This run uses the ASAP7 PDK with modified .lib files. The gates' delay, capacitance and power values were changed, so the results differ from those of the original ASAP7. The other PDK files (.lef, .gds, wire RC) are unchanged.

--- src/rtl/sat_accumulate_lanes.sv ---
// Multi-lane, multi-beat saturating accumulator: sums N-lane signed beats over a
// configurable block length and emits one clamped (or wrapped) result per block.
module sat_accumulate_lanes #(
  parameter int P     = 32,
  parameter int N     = 4,
  parameter int CNT_W = 8
) (
  input  logic               clk,
  input  logic               rst,
  input  logic [CNT_W-1:0]   cfg_len,
  input  logic               cfg_sat_en,
  input  logic               in_valid,
  output logic               in_ready,
  input  logic [N*P-1:0]     in_data,
  output logic               out_valid,
  input  logic               out_ready,
  output logic [N*P-1:0]     out_data,
  output logic [N-1:0]       out_ovf
);

  typedef enum logic {ST_ACC, ST_HOLD} state_t;

  state_t                r_state;
  state_t                w_next;
  logic signed [P-1:0]   r_acc [N];
  logic [P:0]            w_res [N];
  logic [N-1:0]          r_ovf;
  logic [N-1:0]          w_lane_ovf;
  logic [N-1:0]          w_ovf_next;
  logic [N-1:0]          r_out_ovf;
  logic [N*P-1:0]        w_sum_flat;
  logic [N*P-1:0]        r_out_data;
  logic [CNT_W-1:0]      r_cnt;
  logic [CNT_W-1:0]      r_len;
  logic [CNT_W-1:0]      w_len;
  logic                  r_sat_en;
  logic                  w_sat;
  logic                  w_first;
  logic                  w_last;
  logic                  w_accept;

  // Returns {overflow, result}; result is clamped when sat is set, wrapped otherwise.
  function automatic logic [P:0] sat_add(input logic signed [P-1:0] a,
                                         input logic signed [P-1:0] b,
                                         input logic sat);
    logic signed [P-1:0] s;
    logic                pos;
    logic                neg;
    s   = a + b;
    pos = !a[P-1] && !b[P-1] &&  s[P-1];
    neg =  a[P-1] &&  b[P-1] && !s[P-1];
    if (sat && pos)      s = {1'b0, {(P-1){1'b1}}};
    else if (sat && neg) s = {1'b1, {(P-1){1'b0}}};
    return {pos | neg, s};
  endfunction

  assign in_ready  = (r_state == ST_ACC) && !rst;
  assign out_valid = (r_state == ST_HOLD);
  assign out_data  = r_out_data;
  assign out_ovf   = r_out_ovf;
  assign w_accept  = in_ready && in_valid;

  // First beat of a block uses live config and ignores the stale accumulator.
  always_comb begin
    w_first = (r_cnt == '0);
    w_len   = w_first ? ((cfg_len == '0) ? CNT_W'(1) : cfg_len) : r_len;
    w_sat   = w_first ? cfg_sat_en : r_sat_en;
    w_last  = (r_cnt == w_len - CNT_W'(1));
    w_sum_flat = '0;
    w_lane_ovf = '0;
    for (int i = 0; i < N; i++) begin
      w_res[i] = sat_add(w_first ? '0 : r_acc[i], in_data[i*P +: P], w_sat);
      w_sum_flat[i*P +: P] = w_res[i][P-1:0];
      w_lane_ovf[i] = w_res[i][P];
    end
    w_ovf_next = w_first ? w_lane_ovf : (r_ovf | w_lane_ovf);
  end

  always_ff @(posedge clk) begin
    if (rst) r_state <= ST_ACC;
    else     r_state <= w_next;
  end

  always_comb begin
    w_next = r_state;
    case (r_state)
      ST_ACC:  if (w_accept && w_last) w_next = ST_HOLD;
      ST_HOLD: if (out_ready)          w_next = ST_ACC;
      default: w_next = ST_ACC;
    endcase
  end

  always_ff @(posedge clk) begin
    if (rst) begin
      r_cnt      <= '0;
      r_len      <= '0;
      r_sat_en   <= 1'b0;
      r_ovf      <= '0;
      r_out_data <= '0;
      r_out_ovf  <= '0;
      for (int i = 0; i < N; i++) r_acc[i] <= '0;
    end else if (w_accept) begin
      for (int i = 0; i < N; i++) r_acc[i] <= w_res[i][P-1:0];
      r_ovf <= w_ovf_next;
      if (w_first) begin
        r_len    <= w_len;
        r_sat_en <= w_sat;
      end
      if (w_last) begin
        r_cnt      <= '0;
        r_out_data <= w_sum_flat;
        r_out_ovf  <= w_ovf_next;
      end else begin
        r_cnt <= r_cnt + CNT_W'(1);
      end
    end
  end

endmodule

--- config.mk ---
export PLATFORM = asap7
export DESIGN_NAME = sat_accumulate_lanes
export DESIGN_NICKNAME = d
export VERILOG_FILES = /design/src/rtl/sat_accumulate_lanes.sv
export SDC_FILE = /design/constraint.sdc
export NUM_CORES = 1
export LEC_CHECK = 0
export BUFFER_PORTS_ARGS = -buffer_cell BUFx2_ASAP7_75t_R
export CORE_UTILIZATION = 60
export CORNER = TC
export CTS_BUF_LIST = BUFx8_ASAP7_75t_R
export DETAILED_ROUTE_END_ITERATION = 6
export PLACE_DENSITY = 0.93
export SYNTH_ARGS = -nofsm -noshare
export SYNTH_HDL_FRONTEND = slang
export SYNTH_SLANG_ARGS = --single-unit
export TC_NLDM_LIB_FILES = /design/modified/asap7sc7p5t_AO_RVT_TT_nldm_211120.lib /design/modified/asap7sc7p5t_INVBUF_RVT_TT_nldm_220122.lib /design/modified/asap7sc7p5t_OA_RVT_TT_nldm_211120.lib /design/modified/asap7sc7p5t_SIMPLE_RVT_TT_nldm_211120.lib /design/modified/asap7sc7p5t_SEQ_RVT_TT_nldm_220123.lib
--- constraint.sdc ---
# times in ps, capacitances in fF
create_clock -name clk -period 1180 [get_ports clk]
set_clock_uncertainty 15 [all_clocks]
set_input_delay 295 -clock clk [delete_from_list [all_inputs] [get_ports clk]]
set_output_delay 295 -clock clk [all_outputs]
set_load 0.5 [all_outputs]
--- asap7_excerpts/config.mk ---
# Some lines of asap7/config.mk
# A value set with ?= is a default, which the design's own settings replace.
export DONT_USE_CELLS          = *x1p*_ASAP7* *xp*_ASAP7*
export DONT_USE_CELLS          += SDF* ICG*
export MIN_ROUTING_LAYER       ?= M2
export MIN_CLK_ROUTING_LAYER   ?= M4
export MAX_ROUTING_LAYER       ?= M7
--- asap7_excerpts/tech.lef ---
# Some lines of asap7/lef/asap7_tech_1x_201209.lef
LAYER M2
  TYPE ROUTING ;
  DIRECTION HORIZONTAL ;
  WIDTH 0.018 ;
  PITCH 0.045 0.036 ;
END M2
LAYER M3
  TYPE ROUTING ;
  DIRECTION VERTICAL ;
  PITCH 0.036 ;
  WIDTH 0.018 ;
END M3
LAYER M4
  TYPE ROUTING ;
  DIRECTION HORIZONTAL ;
  PITCH 0.048 ;
  WIDTH 0.024 ;
END M4
LAYER M5
  TYPE ROUTING ;
  DIRECTION VERTICAL ;
  PITCH 0.048 ;
  WIDTH 0.024 ;
END M5
LAYER M6
  TYPE ROUTING ;
  DIRECTION HORIZONTAL ;
  PITCH 0.064 ;
  WIDTH 0.032 ;
END M6
LAYER M7
  TYPE ROUTING ;
  DIRECTION VERTICAL ;
  PITCH 0.064 ;
  WIDTH 0.032 ;
  TYPE ROUTING ;
  DIRECTION VERTICAL ;
END M7
# Some lines of asap7/lef/asap7sc7p5t_28_R_1x_220121a.lef
SITE asap7sc7p5t
  CLASS CORE ;
  SIZE 0.054 BY 0.270 ;
END asap7sc7p5t
--- asap7_excerpts/setRC.tcl ---
# Some lines of asap7/setRC.tcl
# kohm/um and fF/um, for estimates until the routed wires are extracted.
set_layer_rc -layer M2 -resistance 4.62311E-02 -capacitance 1.84542E-01
set_layer_rc -layer M3 -resistance 3.63251E-02 -capacitance 1.53955E-01
set_layer_rc -layer M4 -resistance 2.03083E-02 -capacitance 1.89434E-01
set_layer_rc -layer M5 -resistance 1.93005E-02 -capacitance 1.71593E-01
set_layer_rc -layer M6 -resistance 1.18619E-02 -capacitance 1.76146E-01
set_layer_rc -layer M7 -resistance 1.25311E-02 -capacitance 1.47030E-01
set_wire_rc -signal -resistance 3.23151E-02 -capacitance 1.73323E-01
set_wire_rc -clock -resistance 5.13971E-02 -capacitance 1.44549E-01
--- asap7_excerpts/modified/cells.lib ---
/* modified .lib: these are not the original PDK's values */
/* An excerpt, not the whole library; the values are the modified ones that the flow read. It holds,
   for a selection of cell families, the type with the most instances after synthesis of run 1. It
   also covers part of the worst setup path after layout of run 1. Delay tables are given for some
   arcs of that path, cut to the rows and columns near its slews and loads. The other tables are
   samples, cut to their first index points. Units and nominal conditions, the same in each file,
   are given once. Other cells, attributes and tables are omitted. */
/* /design/modified/asap7sc7p5t_AO_RVT_TT_nldm_211120.lib (modified) */
library (asap7sc7p5t_AO_RVT_TT_nldm_211120) {
  delay_model : table_lookup;
  capacitive_load_unit (1,ff);
  leakage_power_unit : "1pW";
  time_unit : "1ps";
  voltage_unit : "1V";
  nom_voltage : 0.7;
  lu_table_template (delay_template_7x7_x1) {
    variable_1 : input_net_transition;
    variable_2 : total_output_net_capacitance;
  }
  power_lut_template (power_template_7x7_x1) {
    variable_1 : input_transition_time;
    variable_2 : total_output_net_capacitance;
  }
  cell (AO21x1_ASAP7_75t_R) {
    area : 0.08748;
    leakage_power () {
      value : 185.639;
    }
    pin (Y) {
      direction : output;
      function : "(A1 * A2) + (B)";
      timing () {
        related_pin : "A1";
        timing_sense : positive_unate;
        timing_type : combinational;
        cell_rise (delay_template_7x7_x1) {
          index_1 ("5, 10");
          index_2 ("0.72, 1.44");
          values ( \
            "20.6991, 24.7617", \
            "22.0744, 26.1352" \
          );
        }
      }
      internal_power () {
        related_pin : "B";
        when : "(!A1 * !A2)";
        rise_power (power_template_7x7_x1) {
          index_1 ("5, 10, 20");
          index_2 ("0.72, 1.44, 2.88");
          values ( \
            "0.0899541, 0.0935621, 0.0965161", \
            "0.0862517, 0.0896559, 0.0927184", \
            "0.082624, 0.0854931, 0.0893578" \
          );
        }
      }
    }
    pin (A1) {
      direction : input;
      capacitance : 0.511543;
    }
    pin (A2) {
      direction : input;
      capacitance : 0.524418;
    }
    pin (B) {
      direction : input;
      capacitance : 0.525078;
    }
  }
}
/* /design/modified/asap7sc7p5t_INVBUF_RVT_TT_nldm_220122.lib (modified) */
library (asap7sc7p5t_INVBUF_RVT_TT_nldm_211120) {
  lu_table_template (delay_template_7x7_x1) {
    variable_1 : input_net_transition;
    variable_2 : total_output_net_capacitance;
  }
  cell (BUFx2_ASAP7_75t_R) {
    area : 0.0729;
    leakage_power () {
      value : 122.783;
    }
    pin (Y) {
      direction : output;
      function : "A";
      timing () {
        related_pin : "A";
        timing_sense : positive_unate;
        timing_type : combinational;
        cell_fall (delay_template_7x7_x1) {
          index_1 ("20, 40");
          index_2 ("1.44, 2.88");
          values ( \
            "26.6944, 30.0374", \
            "33.9039, 37.4322" \
          );
        }
      }
    }
    pin (A) {
      direction : input;
      capacitance : 0.512908;
    }
  }
  cell (BUFx3_ASAP7_75t_R) {
    area : 0.08748;
    pin (Y) {
      direction : output;
      function : "A";
      timing () {
        related_pin : "A";
        timing_sense : positive_unate;
        timing_type : combinational;
        cell_rise (delay_template_7x7_x1) {
          index_1 ("5, 10, 20");
          index_2 ("46.08, 92.16");
          values ( \
            "84.8204, 153.087", \
            "86.8081, 155.077", \
            "90.3512, 158.613" \
          );
        }
      }
    }
    pin (A) {
      direction : input;
      capacitance : 0.604406;
    }
  }
  cell (INVx1_ASAP7_75t_R) {
    area : 0.04374;
    leakage_power () {
      value : 101.294;
    }
    pin (Y) {
      direction : output;
      function : "!A";
    }
    pin (A) {
      direction : input;
      capacitance : 0.632327;
    }
  }
  cell (INVx3_ASAP7_75t_R) {
    area : 0.0729;
    pin (Y) {
      direction : output;
      function : "!A";
      timing () {
        related_pin : "A";
        timing_sense : negative_unate;
        timing_type : combinational;
        cell_fall (delay_template_7x7_x1) {
          index_1 ("160, 320");
          index_2 ("23.04, 46.08, 92.16");
          values ( \
            "65.3024, 94.8446, 139.609", \
            "87.9935, 127.753, 187.597" \
          );
        }
      }
    }
    pin (A) {
      direction : input;
      capacitance : 1.8022;
    }
  }
}
/* /design/modified/asap7sc7p5t_OA_RVT_TT_nldm_211120.lib (modified) */
library (asap7sc7p5t_OA_RVT_TT_nldm_211120) {
  lu_table_template (delay_template_7x7_x1) {
    variable_1 : input_net_transition;
    variable_2 : total_output_net_capacitance;
  }
  cell (OA21x2_ASAP7_75t_R) {
    area : 0.10206;
    leakage_power () {
      value : 320.08;
    }
    pin (Y) {
      direction : output;
      function : "(A1 * B) + (A2 * B)";
      timing () {
        related_pin : "A1";
        timing_sense : positive_unate;
        timing_type : combinational;
        cell_rise (delay_template_7x7_x1) {
          index_1 ("5, 10");
          index_2 ("1.44, 2.88, 5.76");
          values ( \
            "18.9314, 22.2414, 27.9865", \
            "20.2964, 23.6042, 29.3422" \
          );
        }
      }
    }
    pin (A1) {
      direction : input;
      capacitance : 0.693355;
    }
    pin (A2) {
      direction : input;
      capacitance : 0.731114;
    }
    pin (B) {
      direction : input;
      capacitance : 0.715817;
    }
  }
}
/* /design/modified/asap7sc7p5t_SIMPLE_RVT_TT_nldm_211120.lib (modified) */
library (asap7sc7p5t_SIMPLE_RVT_TT_nldm_211120) {
  lu_table_template (delay_template_7x7_x1) {
    variable_1 : input_net_transition;
    variable_2 : total_output_net_capacitance;
  }
  power_lut_template (power_template_7x7_x1) {
    variable_1 : input_transition_time;
    variable_2 : total_output_net_capacitance;
  }
  cell (AND2x2_ASAP7_75t_R) {
    area : 0.08748;
    leakage_power () {
      value : 200.713;
    }
    pin (Y) {
      direction : output;
      function : "(A * B)";
      timing () {
        related_pin : "B";
        timing_sense : positive_unate;
        timing_type : combinational;
        cell_fall (delay_template_7x7_x1) {
          index_1 ("160, 320");
          index_2 ("2.88, 5.76");
          values ( \
            "55.3842, 61.2743", \
            "73.4054, 79.9107" \
          );
        }
      }
    }
    pin (A) {
      direction : input;
      capacitance : 0.531659;
    }
    pin (B) {
      direction : input;
      capacitance : 0.578954;
    }
  }
  cell (MAJx2_ASAP7_75t_R) {
    area : 0.13122;
    leakage_power () {
      value : 359.853;
    }
    pin (Y) {
      direction : output;
      function : "(A * B) + (A * C) + (B * C)";
      timing () {
        related_pin : "A";
        timing_sense : positive_unate;
        timing_type : combinational;
        cell_rise (delay_template_7x7_x1) {
          index_1 ("5, 10, 20");
          index_2 ("1.44, 2.88, 5.76");
          values ( \
            "23.7691, 27.9868, 35.1482", \
            "25.3871, 29.5964, 36.7575", \
            "28.935, 33.1279, 40.2881" \
          );
        }
      }
    }
    pin (A) {
      direction : input;
      capacitance : 0.501999;
    }
    pin (B) {
      direction : input;
      capacitance : 0.947276;
    }
    pin (C) {
      direction : input;
      capacitance : 0.805568;
    }
  }
  cell (NAND2x1_ASAP7_75t_R) {
    area : 0.08748;
    leakage_power () {
      value : 93.9726;
    }
    pin (Y) {
      direction : output;
      function : "(!A) + (!B)";
      timing () {
        related_pin : "A";
        timing_sense : negative_unate;
        timing_type : combinational;
        cell_rise (delay_template_7x7_x1) {
          index_1 ("5, 10, 20");
          index_2 ("0.72, 1.44, 2.88");
          values ( \
            "9.23562, 11.8738, 17.0193", \
            "10.7623, 13.4871, 18.6154", \
            "14.0181, 16.6915, 21.8834" \
          );
        }
      }
    }
    pin (A) {
      direction : input;
      capacitance : 1.16842;
    }
    pin (B) {
      direction : input;
      capacitance : 1.16859;
    }
  }
  cell (NOR2x1_ASAP7_75t_R) {
    area : 0.08748;
    leakage_power () {
      value : 141.148;
    }
    pin (Y) {
      direction : output;
      function : "(!A * !B)";
      timing () {
        related_pin : "A";
        timing_sense : negative_unate;
        timing_type : combinational;
        cell_rise (delay_template_7x7_x1) {
          index_1 ("5, 10");
          index_2 ("0.72, 1.44, 2.88");
          values ( \
            "8.16661, 10.6354, 15.4988", \
            "9.48967, 11.9779, 16.8667" \
          );
        }
      }
    }
    pin (A) {
      direction : input;
      capacitance : 0.821115;
    }
    pin (B) {
      direction : input;
      capacitance : 0.834088;
    }
  }
  cell (OR3x1_ASAP7_75t_R) {
    area : 0.08748;
    leakage_power () {
      value : 113.604;
    }
    pin (Y) {
      direction : output;
      function : "(A) + (B) + (C)";
      timing () {
        related_pin : "A";
        timing_sense : positive_unate;
        timing_type : combinational;
        cell_rise (delay_template_7x7_x1) {
          index_1 ("5, 10, 20");
          index_2 ("0.72, 1.44");
          values ( \
            "14.6352, 18.0015", \
            "16.4784, 19.8384", \
            "19.6409, 23.009" \
          );
        }
      }
    }
    pin (A) {
      direction : input;
      capacitance : 0.745301;
    }
    pin (B) {
      direction : input;
      capacitance : 0.696858;
    }
    pin (C) {
      direction : input;
      capacitance : 0.697218;
    }
  }
  cell (XNOR2x2_ASAP7_75t_R) {
    area : 0.16038;
    leakage_power () {
      value : 347.709;
    }
    pin (Y) {
      direction : output;
      function : "(A * B) + (!A * !B)";
      timing () {
        related_pin : "A";
        timing_sense : positive_unate;
        timing_type : combinational;
        when : "B";
        cell_rise (delay_template_7x7_x1) {
          index_1 ("5, 10");
          index_2 ("1.44, 2.88");
          values ( \
            "27.4832, 32.1214", \
            "28.9323, 33.5699" \
          );
        }
      }
      internal_power () {
        related_pin : "B";
        when : "!A";
        rise_power (power_template_7x7_x1) {
          index_1 ("5, 10, 20");
          index_2 ("1.44, 2.88, 5.76");
          values ( \
            "0.479897, 0.487578, 0.495126", \
            "0.476017, 0.48338, 0.490652", \
            "0.470304, 0.477667, 0.485352" \
          );
        }
      }
    }
    pin (A) {
      direction : input;
      capacitance : 1.07965;
    }
    pin (B) {
      direction : input;
      capacitance : 1.04379;
    }
  }
}
/* /design/modified/asap7sc7p5t_SEQ_RVT_TT_nldm_220123.lib (modified) */
library (asap7sc7p5t_SEQ_RVT_TT_nldm_220123) {
  lu_table_template (delay_template_7x7) {
    variable_1 : input_net_transition;
    variable_2 : total_output_net_capacitance;
  }
  power_lut_template (passive_power_template_7x1) {
    variable_1 : input_transition_time;
  }
  cell (DFFHQNx1_ASAP7_75t_R) {
    area : 0.2916;
    leakage_power () {
      value : 450.285;
    }
    pin (QN) {
      direction : output;
      function : "IQN";
      timing () {
        related_pin : "CLK";
        timing_sense : non_unate;
        timing_type : rising_edge;
        cell_rise (delay_template_7x7) {
          index_1 ("5, 10");
          index_2 ("0.72, 1.44, 2.88");
          values ( \
            "49.6987, 54.864, 63.2766", \
            "51.528, 56.6991, 65.1135" \
          );
        }
      }
    }
    pin (CLK) {
      direction : input;
      capacitance : 0.526957;
      internal_power () {
        when : "(!D * !QN)";
        fall_power (passive_power_template_7x1) {
          index_1 ("5, 10, 20");
          values ( \
            "0.413163, 0.410692, 0.406444" \
          );
        }
      }
    }
    pin (D) {
      direction : input;
      capacitance : 0.620292;
    }
    ff (IQN,IQNN) {
      clocked_on : "CLK";
      next_state : "!D";
    }
  }
}
The following results are with the modified .lib, not the original.
After elaboration in Yosys (flattened, before gate mapping) --
Memory sizes are Yosys's and may differ from the RTL's. Cells that the tools add are included.
Word-level totals: register bits 154, memory bits (writable) 128, bits of input ports 141, output and inout bits 134, logic and storage cells 98, memories 1
Operators by class: $add $sub $neg 6, eq/ne operators 1, multiplexer cells 29, bitwise operators 10, reductions and logical operators 44
Memory list:
- r_acc | words 4, width 32, read ports 4, clocked after Yosys merged registers in 0, wr ports 4, RTL line 25 | logic signed [P-1:0] r_acc [N];
Operator list (count):
- $mux W32 | 16
- $add A32 B32 Y32 | 4
- $logic_and A1 B1 Y1 | 27
- $mux W8 | 3
- $logic_not A8 Y1 | 2
- $logic_not A1 Y1 | 13
- $add A8 B1 Y8 const B | 1
- $eq A8 B8 Y1 | 1
- $mux W1 | 8
- $or A1 B1 Y1 | 8
- $sub A8 B1 Y8 const B | 1
- $mux W4 | 1
- $or A4 B4 Y4 | 1
- $reduce_and A2 Y1 | 2
- $pmux W1 S2 | 1
- $not A1 Y1 | 1

Logic depth before layout (Yosys ltp) --
Gate-level depths: netlist of run 1.
depth after elaboration 9, gate-level depth with buffers 23, gate-level depth less buffers 13

Least setup slack after synthesis of run 1 --
Ideal clock, no wire load.
path type register -> register, start register r_cnt[2], end register r_out_data[118], in the netlist out_data[118], setup time 5.7 ps, data arrival time 795.4 ps, required time 1159.3 ps, path slack 363.9 ps, stages on the path, launching flop included 23, path buffers 9, clock period less this slack 816.1 ps, cells stage by stage DFFHQNx1 AND4x1 BUFx3 NAND2x2 BUFx3 BUFx2 BUFx2 BUFx2 BUFx2 BUFx2 BUFx2 AND3x1 FAx1 AO21x1 AO21x1 AOI22x1 AO21x1 AO211x2 AO21x1 XNOR2x2 AO21x1 AO32x1 BUFx3
On the way: longest elaborated chain between the ends 8, elaborated cells between the ends (all ways) 18, those cells by class add/sub: 2; eq/ne: 1; mux: 5; reduce/logical: 10
RTL lines:
- start: declaration | RTL line 33 | logic [CNT_W-1:0] r_cnt;
- start signal: assignment | RTL line 114 | r_cnt <= r_cnt + CNT_W'(1);
- $logic_not A8 Y1 | RTL line 65 | w_first = (r_cnt == '0);
- $mux W32 | RTL line 72 | w_res[i] = sat_add(w_first ? '0 : r_acc[i], in_data[i*P +: P], w_sat);
- $add A32 B32 Y32 | RTL line 49 | s = a + b;
- $logic_not A1 Y1 | RTL line 51 | neg = a[P-1] && b[P-1] && !s[P-1];
- $logic_and A1 B1 Y1 | RTL line 51
- $logic_and A1 B1 Y1 | RTL line 53 | else if (sat && neg) s = {1'b1, {(P-1){1'b0}}};
- $mux W32 | RTL line 53
- $mux W32 | RTL line 52 | if (sat && pos) s = {1'b0, {(P-1){1'b1}}};
- end signal: assignment | RTL line 111 | r_out_data <= w_sum_flat;
- end: declaration | RTL line 32 | logic [N*P-1:0] r_out_data;
Parallel ways exist; a longest one is shown, timed or not. A chain may end at the register's enable or synchronous reset.

Final worst setup path of run 1 --
start input port rst, end output port in_ready
On the way: longest elaborated chain between the ends 2
RTL lines:
- start: declaration | RTL line 9 | input logic rst,
- $logic_not A1 Y1 | RTL line 57 | assign in_ready = (r_state == ST_ACC) && !rst;
- $logic_and A1 B1 Y1 | RTL line 57
- end: declaration | RTL line 13 | output logic in_ready,
Every way passes these cells.

Cells and area after synthesis of run 1, for the excerpt's cell types --
Instances and area:
- AO21x1 | count 586, area 51.263 um^2
- INVx1 | count 462, area 20.208 um^2
- BUFx2 | count 334, area 24.349 um^2
- DFFHQNx1 | count 282, area 82.231 um^2
- OA21x2 | count 267, area 27.250 um^2
- AND2x2 | count 251, area 21.957 um^2
- XNOR2x2 | count 228, area 36.567 um^2
- NAND2x1 | count 213, area 18.633 um^2
- OR3x1 | count 192, area 16.796 um^2
- NOR2x1 | count 54, area 4.724 um^2
- MAJx2 | count 28, area 3.674 um^2
- BUFx3 | count 24, area 2.100 um^2
- types not in the excerpt (38) | count 962, area 124.601 um^2
- all cells | count 3883, area 434.353 um^2

Worst setup path after layout of run 1, arc by arc --
Extracted parasitics: loads include the wires, and delays are computed at the effective capacitance, not at the whole load.
Launch: path type input -> output, arrival at the input port 295.0 ps
Arc by arc:
- BUFx3 | arc A->Y, edges rise->rise, wire delay to the input 0.0 ps, input slew 0.1 ps, fanout 50, load 49.93 fF, arc delay 65.3 ps, output arrival 360.4 ps
- INVx3 | arc A->Y, edges rise->fall, wire delay to the input 45.1 ps, input slew 230.5 ps, fanout 86, load 68.26 fF, arc delay 123.9 ps, output arrival 529.4 ps
- AND2x2 | arc B->Y, edges fall->fall, wire delay to the input 12.0 ps, input slew 197.6 ps, fanout 4, load 2.89 fF, arc delay 59.6 ps, output arrival 601.0 ps
- BUFx2 | arc A->Y, edges fall->fall, wire delay to the input 0.1 ps, input slew 20.2 ps, fanout 1, load 2.51 fF, arc delay 29.0 ps, output arrival 630.2 ps
End of the path: data arrival time 630.9 ps, required time 870.0 ps, path slack 239.1 ps

The following results are with the modified .lib, not the original.
==> impl_metrics.py, run 1 <==
metrics = {
    "cts": {
        "post_cts_resized": 0,
        "path_clk_slew_ps": 18,
        "postCtsSetupRepairBufs": 0,
        "h-tree-depth": 2,
        "cts-root-buf": "BUFx8",
        "clkLatencyLatePin_ps": 100,
        "clockBufferDepth": 3,
        "cts_made_buffers": 41,
        "cts_sinks": 282,
        "hold_buffers": 0,
        "cts_tree": "done",
    },
    "setup_path": {
        "crit_path_start": "rst",
        "cp_cell_sequence": "BUFx3 -> INVx3 -> AND2x2 -> BUFx2",
        "path_max_fanout": 86,
        "worst_path_max_delay_cell": "INVx3",
        "max_stage_delay_ps": 124,
        "cp.required_ps": 870,
        "path_delay_family": "buffers and inverters",
        "r2r-start": "r_cnt[4]",
        "crit_buf_inv": 3,
        "path_class": "primary input to output pin",
        "crit_path_end_kind": "output pin",
        "worst_ep_arrival_time_ps": 631,
        "startpoint_type": "primary input",
    },
    "global_route": {
        "grt_pass1_wl_mm": 16.39,
        "overflow": 0,
        "grt_util_all_layers_pct": 14.94,
        "grt_max_degree": 164,
        "grt_pass1_vias": 31720,
    },
    "place": {
        "place.gp.congestion": 0.6402,
        "numPortBuffers": 274,
        "dpl.hpwl_mm": 7.811,
    },
    "power": {
        "peakVddDrop_v": 0.001329,
        "combPwrFrac_pct": 43.6,
        "p_clk_share_pct": 26.5,
        "p_leak_nw": 617.5,
        "p_sw_mw": 0.3720,
        "internal-power_mw": 0.4857,
        "p_per_area_nw_per_um2": 1924,
        "swShare_pct": 43.34,
        "sequentialPowerShare_pct": 29.9,
    },
    "floorplanning": {
        "start_util_pct": 60.55,
        "num_rows": 99,
        "core_area_um2": 717.4,
        "die_h_um": 28.91,
        "io_pins": 275,
        "dieArea_um2": 835.5,
        "die_w_um": 28.91,
    },
    "worst_hold_path": {
        "hp-class": "flop to flop",
        "holdCritStartpoint": "r_acc[2][31]",
    },
    "yosys": {
        "synth_nets": 4028,
        "ys.flop_type": "DFFHQNx1",
        "synthCells": 3883,
        "synthTopCellsByCount": "586 x AO21x1, 462 x INVx1, 334 x BUFx2",
        "synth_top_area_share_pct": 18.93,
        "yosysUniqueCellTypes": 50,
        "synth_warnings": 1,
        "ys_ff_latch": 282,
        "synth.largest_area_cell": "DFFHQNx1",
        "synth_area_um2": 434.4,
        "ys_seq_area_share_pct": 18.93,
        "syn_area_per_cell_um2": 0.1119,
        "yosys-top-cells-area": "DFFHQNx1 19%, AO21x1 12%, XNOR2x2 8.4%, OA21x2 6.3%, BUFx2 5.6%",
        "yosysMostFrequentCell": "AO21x1",
        "async_flop_share_pct": 0,
    },
    "timing": {
        "relSlewSlack_pct": -25.14,
        "rsz0062_at_grt": "no",
        "worst_slew_pin_slew_ps": 400.4,
        "fin_setup_tns_ps": 0,
        "hold_violations": 0,
        "finalCritPeriodShare_pct": 79.73,
        "fin_crit_ps": 940.9,
        "slew_viol_final": 58,
        "setup_viol": 0,
        "max_freq_ghz": 1.063,
    },
    "finish": {
        "drive_gt1_share_pct": 37.87,
        "fillCellCount": 3640,
        "diodes": 0,
        "nets": 4000,
        "postLayoutCoreUtil_pct": 62.20,
        "area_growth_pct": 2.722,
    },
    "drt": {
        "vias": 36050,
        "wl_m3_mm": 5.109,
        "wl_per_cell_um": 2.625,
        "wl_m2_mm": 3.457,
        "avgViaCountPerCell": 8.719,
        "drtAntennaViolNets": 0,
        "wl_mm": 10.86,
        "drtIter0Drc": 1189,
        "drcViolationCount": 0,
        "m4_length_mm": 1.746,
        "dr.pass1.iters": 5,
    },
    "flow_run": {
        "maxCapViolCount": 0,
    },
    "outcome": {
        "violations": "slew limit",
        "status": "complete, but fails checks",
    },
}
==> flip-flops by register name (all words and copies together) (netlist names) <==
| name | cells |
|---|---|
| out_data | 128 |
| out_ovf | 4 |
| out_valid | 1 |
| r_acc | 128 |
| r_cnt | 8 |
| r_len | 8 |
| r_ovf | 4 |
| r_sat_en | 1 |
==> through the flow <==
| stage | total power [mW] | setup WS (ps) | cells | instance area, um2 | hold WS, ps |
|---|---|---|---|---|---|
| 6_report | 0.8582 | 239.1 | 4135 | 446.2 | 46.76 |
| 2_1_floorplan | 0.5956 | 363.9 | 3883 | 434.4 | 43.34 |
| 5_1_grt | 0.8842 | 232.9 | 4135 | 446.2 | 48.65 |
| 3_5_place_dp | 0.6314 | 216.8 | 4060 | 436.6 | 46.42 |
| 4_1_cts | 0.8527 | 268.3 | 4135 | 446.2 | 46.16 |
| 3_3_place_gp | 0.6267 | 228.3 | 4060 | 436.6 | 45.62 |
==> placed cells by master, fill, tap and decap left out, types with 42 or more instances in the layout <==
master | netlist | routed
AND2x2 | 251 | 251
BUFx2 | 334 | 273
OA21x2 | 267 | 267
DFFHQNx1 | 282 | 282
AOI21x1 | 75 | 75
AO21x1 | 586 | 586
AND3x1 | 78 | 78
NOR2x1 | 54 | 54
AO22x1 | 42 | 42
INVx1 | 462 | 469
XOR2x2 | 58 | 58
NAND2x1 | 213 | 213
XNOR2x2 | 228 | 228
OAI21x1 | 55 | 55
AND4x1 | 62 | 62
OA211x2 | 142 | 142
BUFx8 | 0 | 43
OR4x1 | 73 | 73
AOI22x1 | 42 | 42
OR3x1 | 192 | 192
AO221x1 | 61 | 61
==> power groups by stage <==
stage / combinational (mW) / clock, mW / sequential, mW
after global placement: 0.364 / 0 / 0.263
final: 0.374 / 0.227 / 0.257
after floorplan: 0.356 / 0 / 0.239
after CTS: 0.369 / 0.227 / 0.256
after detailed placement: 0.368 / 0 / 0.263
after global routing: 0.387 / 0.239 / 0.258
==> final timing paths <==
check	end	slack [ps]	depth (start not counted)
setup / recovery	in_ready	239	4
hold / removal	r_acc[2][31]	47	1
setup reg to reg	out_data[125]	311	10
hold reg to reg	r_acc[2][31]	47	1
==> metal layers <==
layer | part of all wire, % | vias up | global-route usage (%)
M5 | 4.9 | 10 | 4.343
M3 | 47 | 3160 | 29.65
M7 | 0.074 | - | 0.1071
M4 | 16 | 407 | 4.309
M1 | - | 13500 | -
M2 | 32 | 18970 | 34.56
M6 | 0.055 | 8 | 0.02216
==> logic make-up after synthesis <==
logic type,after synthesis,share of synthesized area (%)
compound gates,1456,37.42
xor+xnor,286,10.56
fa+ha+maj,32,1.034
buf+inv,826,10.97
flops,282,18.93
simple gates,1001,21.08
==> layout make-up <==
class	count	area, um2	share of cell area (%)
clock buffers	43	7.523	1.686
clock inverters	32	2.070	0.4640
inverters	462	20.24	4.536
multi-input cells	2775	304.5	68.24
flip-flops and latches	282	82.23	18.43
well taps	248	7.232	1.621
repair buffers	293	22.41	5.023
Note: power is estimated with default switching activity, not from simulation.
==> run 2, diff against run 1 <==
--- a/config.mk
+++ b/config.mk
@@ -6,11 +6,11 @@
 export NUM_CORES = 1
 export LEC_CHECK = 0
 export BUFFER_PORTS_ARGS = -buffer_cell BUFx2_ASAP7_75t_R
-export CORE_UTILIZATION = 60
+export CORE_UTILIZATION = 57
 export CORNER = TC
 export CTS_BUF_LIST = BUFx8_ASAP7_75t_R
 export DETAILED_ROUTE_END_ITERATION = 6
-export PLACE_DENSITY = 0.93
+export PLACE_DENSITY = 0.92
 export SYNTH_ARGS = -nofsm -noshare
 export SYNTH_HDL_FRONTEND = slang
 export SYNTH_SLANG_ARGS = --single-unit
==> constraint.sdc (replaced) <==
# times in ps, capacitances in fF
create_clock -name clk -period 840 [get_ports clk]
set_clock_uncertainty 15 [all_clocks]
set_input_delay 210 -clock clk [delete_from_list [all_inputs] [get_ports clk]]
set_output_delay 210 -clock clk [all_outputs]
set_load 0.5 [all_outputs]
The following results are with the modified .lib, not the original.
==> run 2 against run 1 <==
  * The flow now finishes without violations
  * Sequential share of layout area shrank 0.088 points
  * Final cell count grew 0.46%
  * Core utilization shrank 2.5 points
  * Non-clock buffer count grew 18
  * Global-route usage shrank 0.35 points
  * Sequential power grew 40%
  * Worst setup slack lost 190 ps
  * Register-to-register slack lost 260 ps
  * Critical path depth grew 8
==> impl_metrics.py, run 2 (synthesis results as in run 1) <==
metrics = {
    "global_route": {
        "grt_util_all_layers_pct": 14.59,
        "overflow": 0,
        "grt_pass1_vias": 32220,
        "grt_pass1_wl_mm": 16.63,
        "grt_max_degree": 103,
    },
    "setup_path": {
        "path_class": "flop to flop",
        "path_max_fanout": 63,
        "max_stage_delay_ps": 83,
        "crit_path_end_kind": "flop",
        "path_delay_family": "compound AO/OA/AOI/OAI gates",
        "startpoint_type": "flop",
        "cp_cell_sequence": "AND4x1 -> AND2x2 -> BUFx24 -> BUFx3 -> AO21x1 -> AOI22x1 -> AND3x1 -> AO221x1 -> AO32x1 -> AND3x1 -> AO21x1 -> AO21x1",
        "worst_ep_arrival_time_ps": 854,
        "path_common_cell": "AO21x1",
        "worst_path_max_delay_cell": "AND2x2",
        "crit_buf_inv": 2,
        "cp.required_ps": 907,
    },
    "timing": {
        "finalCritPeriodShare_pct": 93.62,
        "rsz0062_at_grt": "no",
        "fin_crit_ps": 786.4,
        "worst_slew_pin_slew_ps": 259.5,
        "setup_viol": 0,
        "max_freq_ghz": 1.272,
        "fin_setup_tns_ps": 0,
        "hold_violations": 0,
        "relSlewSlack_pct": 18.90,
        "slew_viol_final": 0,
    },
    "power": {
        "p_sw_mw": 0.5142,
        "internal-power_mw": 0.6829,
        "sequentialPowerShare_pct": 30.2,
        "p_per_area_nw_per_um2": 2672,
        "combPwrFrac_pct": 44.1,
        "p_total_mw": 1.198,
        "p_clk_share_pct": 25.7,
        "p_leak_nw": 620.7,
        "swShare_pct": 42.93,
        "peakVddDrop_v": 0.001349,
    },
    "place": {
        "place.gp.congestion": 0.6364,
        "dpl.hpwl_mm": 7.893,
        "numPortBuffers": 274,
    },
    "cts": {
        "cts_tree": "done",
        "post_cts_resized": 0,
        "hold_buffers": 0,
        "h-tree-depth": 2,
        "cts_made_buffers": 41,
        "clockBufferDepth": 3,
        "path_clk_slew_ps": 17,
        "cts_sinks": 282,
        "postCtsSetupRepairBufs": 0,
        "cts-root-buf": "BUFx8",
        "clkLatencyLatePin_ps": 99,
    },
    "floorplanning": {
        "dieArea_um2": 876.4,
        "io_pins": 275,
        "start_util_pct": 57.84,
        "core_area_um2": 751.0,
        "die_h_um": 29.60,
        "num_rows": 101,
        "die_w_um": 29.60,
    },
    "finish": {
        "nets": 4018,
        "drive_gt1_share_pct": 37.96,
        "final_cell_mix": "586 x AO21x1, 474 x INVx1, 282 x DFFHQNx1",
        "final_common_cell": "AO21x1",
        "diodes": 0,
        "area_growth_pct": 3.212,
    },
    "flow_run": {
        "maxCapViolCount": 0,
    },
    "drt": {
        "avgViaCountPerCell": 8.730,
        "vias": 36260,
        "drcViolationCount": 0,
        "wl_mm": 11.06,
        "dr.pass1.iters": 4,
        "drtAntennaViolNets": 0,
        "drtIter0Drc": 980,
        "wl_per_cell_um": 2.662,
    },
    "worst_hold_path": {
        "hp-class": "flop to flop",
    },
    "outcome": {
        "status": "finished clean",
    },
}
==> run 2: changes by cell type in the layout (fill, tap and decap cells not counted), sizes merged <==
cell	previous run	this run
BUF	336	354
INV	494	490
==> run 2: power groups by stage <==
stage / Sequential (mW) / Clock [mW] / Combinational [mW]
after global routing: 0.363 / 0.323 / 0.547
after global placement: 0.369 / 0 / 0.514
after floorplan: 0.336 / 0 / 0.500
final: 0.361 / 0.308 / 0.528
after detailed placement: 0.370 / 0 / 0.520
after CTS: 0.361 / 0.308 / 0.522
==> run 2: layer usage <==
metal	vias up	track usage [%]	routed length, um
M2	19220	33.31	3587
M3	3158	29.57	5244
M4	345	4.109	1724
M5	6	4.066	494
M7	-	0	0
M6	0	0	6
M1	13530	-	-
==> run 2: layout make-up <==
| type | instances | area, um2 |
|---|---|---|
| well taps | 253 | 7.377 |
| clock inverters | 28 | 1.604 |
| clock buffers | 43 | 7.523 |
| repair buffers | 311 | 24.86 |
| inverters | 462 | 20.24 |
| fillers | 3765 | 302.7 |
| multi-input cells | 2775 | 304.5 |
| flip-flops and latches | 282 | 82.23 |
==> run 2: final timing paths <==
check                     from      endpoint  slack, ps  cells past startpoint
setup reg to reg      r_cnt[4]  out_data[62]         54                     12
hold / removal    r_acc[2][31]  r_acc[2][31]         46                      1
hold reg to reg   r_acc[2][31]  r_acc[2][31]         46                      1
setup / recovery      r_cnt[4]  out_data[62]         54                     12
==> run 2: worst reg2reg max path, stage by stage (launching register included) <==
cell      delay, ps
DFFHQNx1         80
AND4x1           44
AND2x2           83
BUFx24           70
BUFx3           126
AO21x1           42
AOI22x1          27
AND3x1           31
AO221x1          47
AO32x1           79
AND3x1           69
AO21x1           37
AO21x1           23
==> run 2: stage by stage <==
stage,worst slack (ps),area [um2],std cells,util [%],hold slack [ps]
detailed placement,108.8,439.2,4083,58.48,46.01
global placement,113.5,439.2,4083,58.48,45.78
floorplan,23.90,434.4,3883,-,43.34
finish,53.62,448.3,4154,59.69,46.34
global route,44.90,448.3,4154,59.69,48.50
CTS,104.3,448.3,4154,59.69,46.46
==> run 3, diff against run 2 <==
--- a/config.mk
+++ b/config.mk
@@ -6,11 +6,13 @@
 export NUM_CORES = 1
 export LEC_CHECK = 0
 export BUFFER_PORTS_ARGS = -buffer_cell BUFx2_ASAP7_75t_R
+export CAP_MARGIN = 20
 export CORE_UTILIZATION = 57
 export CORNER = TC
 export CTS_BUF_LIST = BUFx8_ASAP7_75t_R
 export DETAILED_ROUTE_END_ITERATION = 6
 export PLACE_DENSITY = 0.92
+export REMOVE_ABC_BUFFERS = 1
 export SYNTH_ARGS = -nofsm -noshare
 export SYNTH_HDL_FRONTEND = slang
 export SYNTH_SLANG_ARGS = --single-unit
==> constraint.sdc (replaced) <==
# times in ps, capacitances in fF
create_clock -name clk -period 840 [get_ports clk]
set_clock_uncertainty 15 [all_clocks]
set_input_delay 210 -clock clk [delete_from_list [all_inputs] [get_ports clk]]
set_output_delay 210 -clock clk [all_outputs]
set_load 5 [all_outputs]
The following results are with the modified .lib, not the original.
==> run 3 against run 2 <==
  * Total power shrank 0.41%
  * Global-route usage shrank 0.15 points
  * First-iteration DRC count grew 4.7%
  * Flip-flop and latch count is the same
==> impl_metrics.py, run 3 (synthesis results as in run 1) <==
metrics = {
    "power": {
        "peakVddDrop_v": 0.001205,
        "p_per_area_nw_per_um2": 2662,
        "p_leak_nw": 620.6,
    },
    "worst_hold_path": {
        "whs_path_depth": 1,
        "whs_endpoint": "r_acc[2][31]",
        "holdCritStartpoint": "r_acc[2][31]",
        "hp-class": "flop to flop",
    },
    "cts": {
        "post_cts_resized": 0,
        "clockBufferDepth": 3,
        "postCtsSetupRepairBufs": 0,
        "path_clk_slew_ps": 19,
        "cts_sinks": 282,
        "clkLatencyLatePin_ps": 99,
        "cts_tree": "done",
        "cts-root-buf": "BUFx8",
        "cts_made_buffers": 40,
        "hold_buffers": 0,
        "h-tree-depth": 2,
    },
    "place": {
        "place.gp.congestion": 0.6265,
        "numPortBuffers": 274,
        "dpl.hpwl_mm": 7.812,
        "dpl.cell_count": 4086,
    },
    "timing": {
        "slew_viol_final": 0,
        "rsz0062_at_grt": "no",
        "finalCritPeriodShare_pct": 90.74,
        "fin_setup_tns_ps": 0,
        "fin_crit_ps": 762.2,
        "worst_slew_pin_slew_ps": 244.9,
        "relSlewSlack_pct": 23.47,
        "hold_violations": 0,
        "setup_viol": 0,
        "hold_slack_ps": 46.79,
        "max_freq_ghz": 1.312,
    },
    "global_route": {
        "overflow": 0,
        "grt_pass1_vias": 31590,
        "grt_max_degree": 103,
        "grt_pass1_wl_mm": 16.50,
        "grt_util_all_layers_pct": 14.44,
    },
    "drt": {
        "wl_per_cell_um": 2.625,
        "wl_mm": 10.91,
        "drcViolationCount": 0,
        "vias": 36230,
        "avgViaCountPerCell": 8.717,
        "dr.pass1.iters": 4,
        "drtAntennaViolNets": 0,
        "drtIter0Drc": 1026,
    },
    "floorplanning": {
        "start_util_pct": 57.84,
        "dieArea_um2": 876.4,
        "die_h_um": 29.60,
        "num_rows": 101,
        "io_pins": 275,
        "die_w_um": 29.60,
        "core_area_um2": 751.0,
    },
    "finish": {
        "final_cell_mix": "586 x AO21x1, 472 x INVx1, 282 x DFFHQNx1",
        "finalNonFillerCells": 4156,
        "drive_gt1_share_pct": 38.05,
        "fillCellCount": 3780,
        "nets": 4020,
        "area_growth_pct": 3.162,
        "diodes": 0,
        "final_common_cell": "AO21x1",
    },
    "setup_path": {
        "rr_worst_depth": 11,
        "r2r-end": "out_data[65]",
        "r2r_slack_ps": 78,
        "crit_path_end_kind": "flop",
        "path_max_fanout": 65,
        "startpoint_type": "flop",
        "worst_ep_arrival_time_ps": 830,
        "cp.required_ps": 907,
        "r2r-start": "r_cnt[4]",
        "path_class": "flop to flop",
    },
    "outcome": {
        "status": "finished clean",
    },
    "flow_run": {
        "maxCapViolCount": 0,
    },
}
==> run 3: power by group <==
part,switching (mW),internal (mW)
Sequential,0.0485,0.312
Clock,0.173,0.130
Combinational,0.294,0.235
Total,0.516,0.677
==> run 3: cell type report <==
cell class                 instances  area (um2)  share of cell area, %
timing repair buffer             314       24.89                  5.554
tap                              253       7.377                  1.646
clock inverter                    29       1.706                 0.3807
multi-input combinational       2775       304.5                  67.95
inverter                         462       20.24                  4.516
clock buffer                      41       7.173                  1.601
sequential                       282       82.23                  18.35
==> run 3: worst max-delay path: stages (launching register included) <==
cell and delay [ps]:
DFFHQNx1 81, AND4x1 60, AND2x2 93, BUFx24 68, NOR2x1 31, AO21x1 71, NAND2x1 29, AO211x2 36
OR3x1 91, BUFx3 58, AO21x1 33, AO21x1 27
==> run 3: metrics by stage <==
stage | cell area (um2) | util [%] | worst slack [ps] | power (mW)
floorplan | 406.9 | - | -792.8 | 0.7997
global placement | 439.2 | 58.48 | 117.8 | 0.8836
detailed placement | 439.2 | 58.48 | 109.2 | 0.8904
CTS | 448.1 | 59.66 | 101.5 | 1.187
global route | 448.1 | 59.66 | 69.27 | 1.231
finish | 448.1 | 59.66 | 77.80 | 1.193
==> run 3: routing by layer <==
metal  vias up  GRT usage [%]  wire (um)  part of all wire (%)
M2       19200          34.01       3560                    33
M4         345          4.312       1797                    16
M3        3141          28.58       5110                    47
M1       13540              -          -                     -
M5          12          3.526        437                   4.0
M6           0              0          4                 0.037
M7           -              0          0                     0
==> run 3: worst max path at each step <==
stage / startpoint / to / slack [ps]
after floorplan: r_cnt[2] / out_data[121] / -793
after global placement: cfg_len[7] / out_data[121] / 118
after detailed placement: r_cnt[2] / out_data[123] / 109
after CTS: r_cnt[2] / out_data[123] / 102
after global routing: r_cnt[2] / out_data[122] / 69
final: r_cnt[4] / out_data[65] / 78
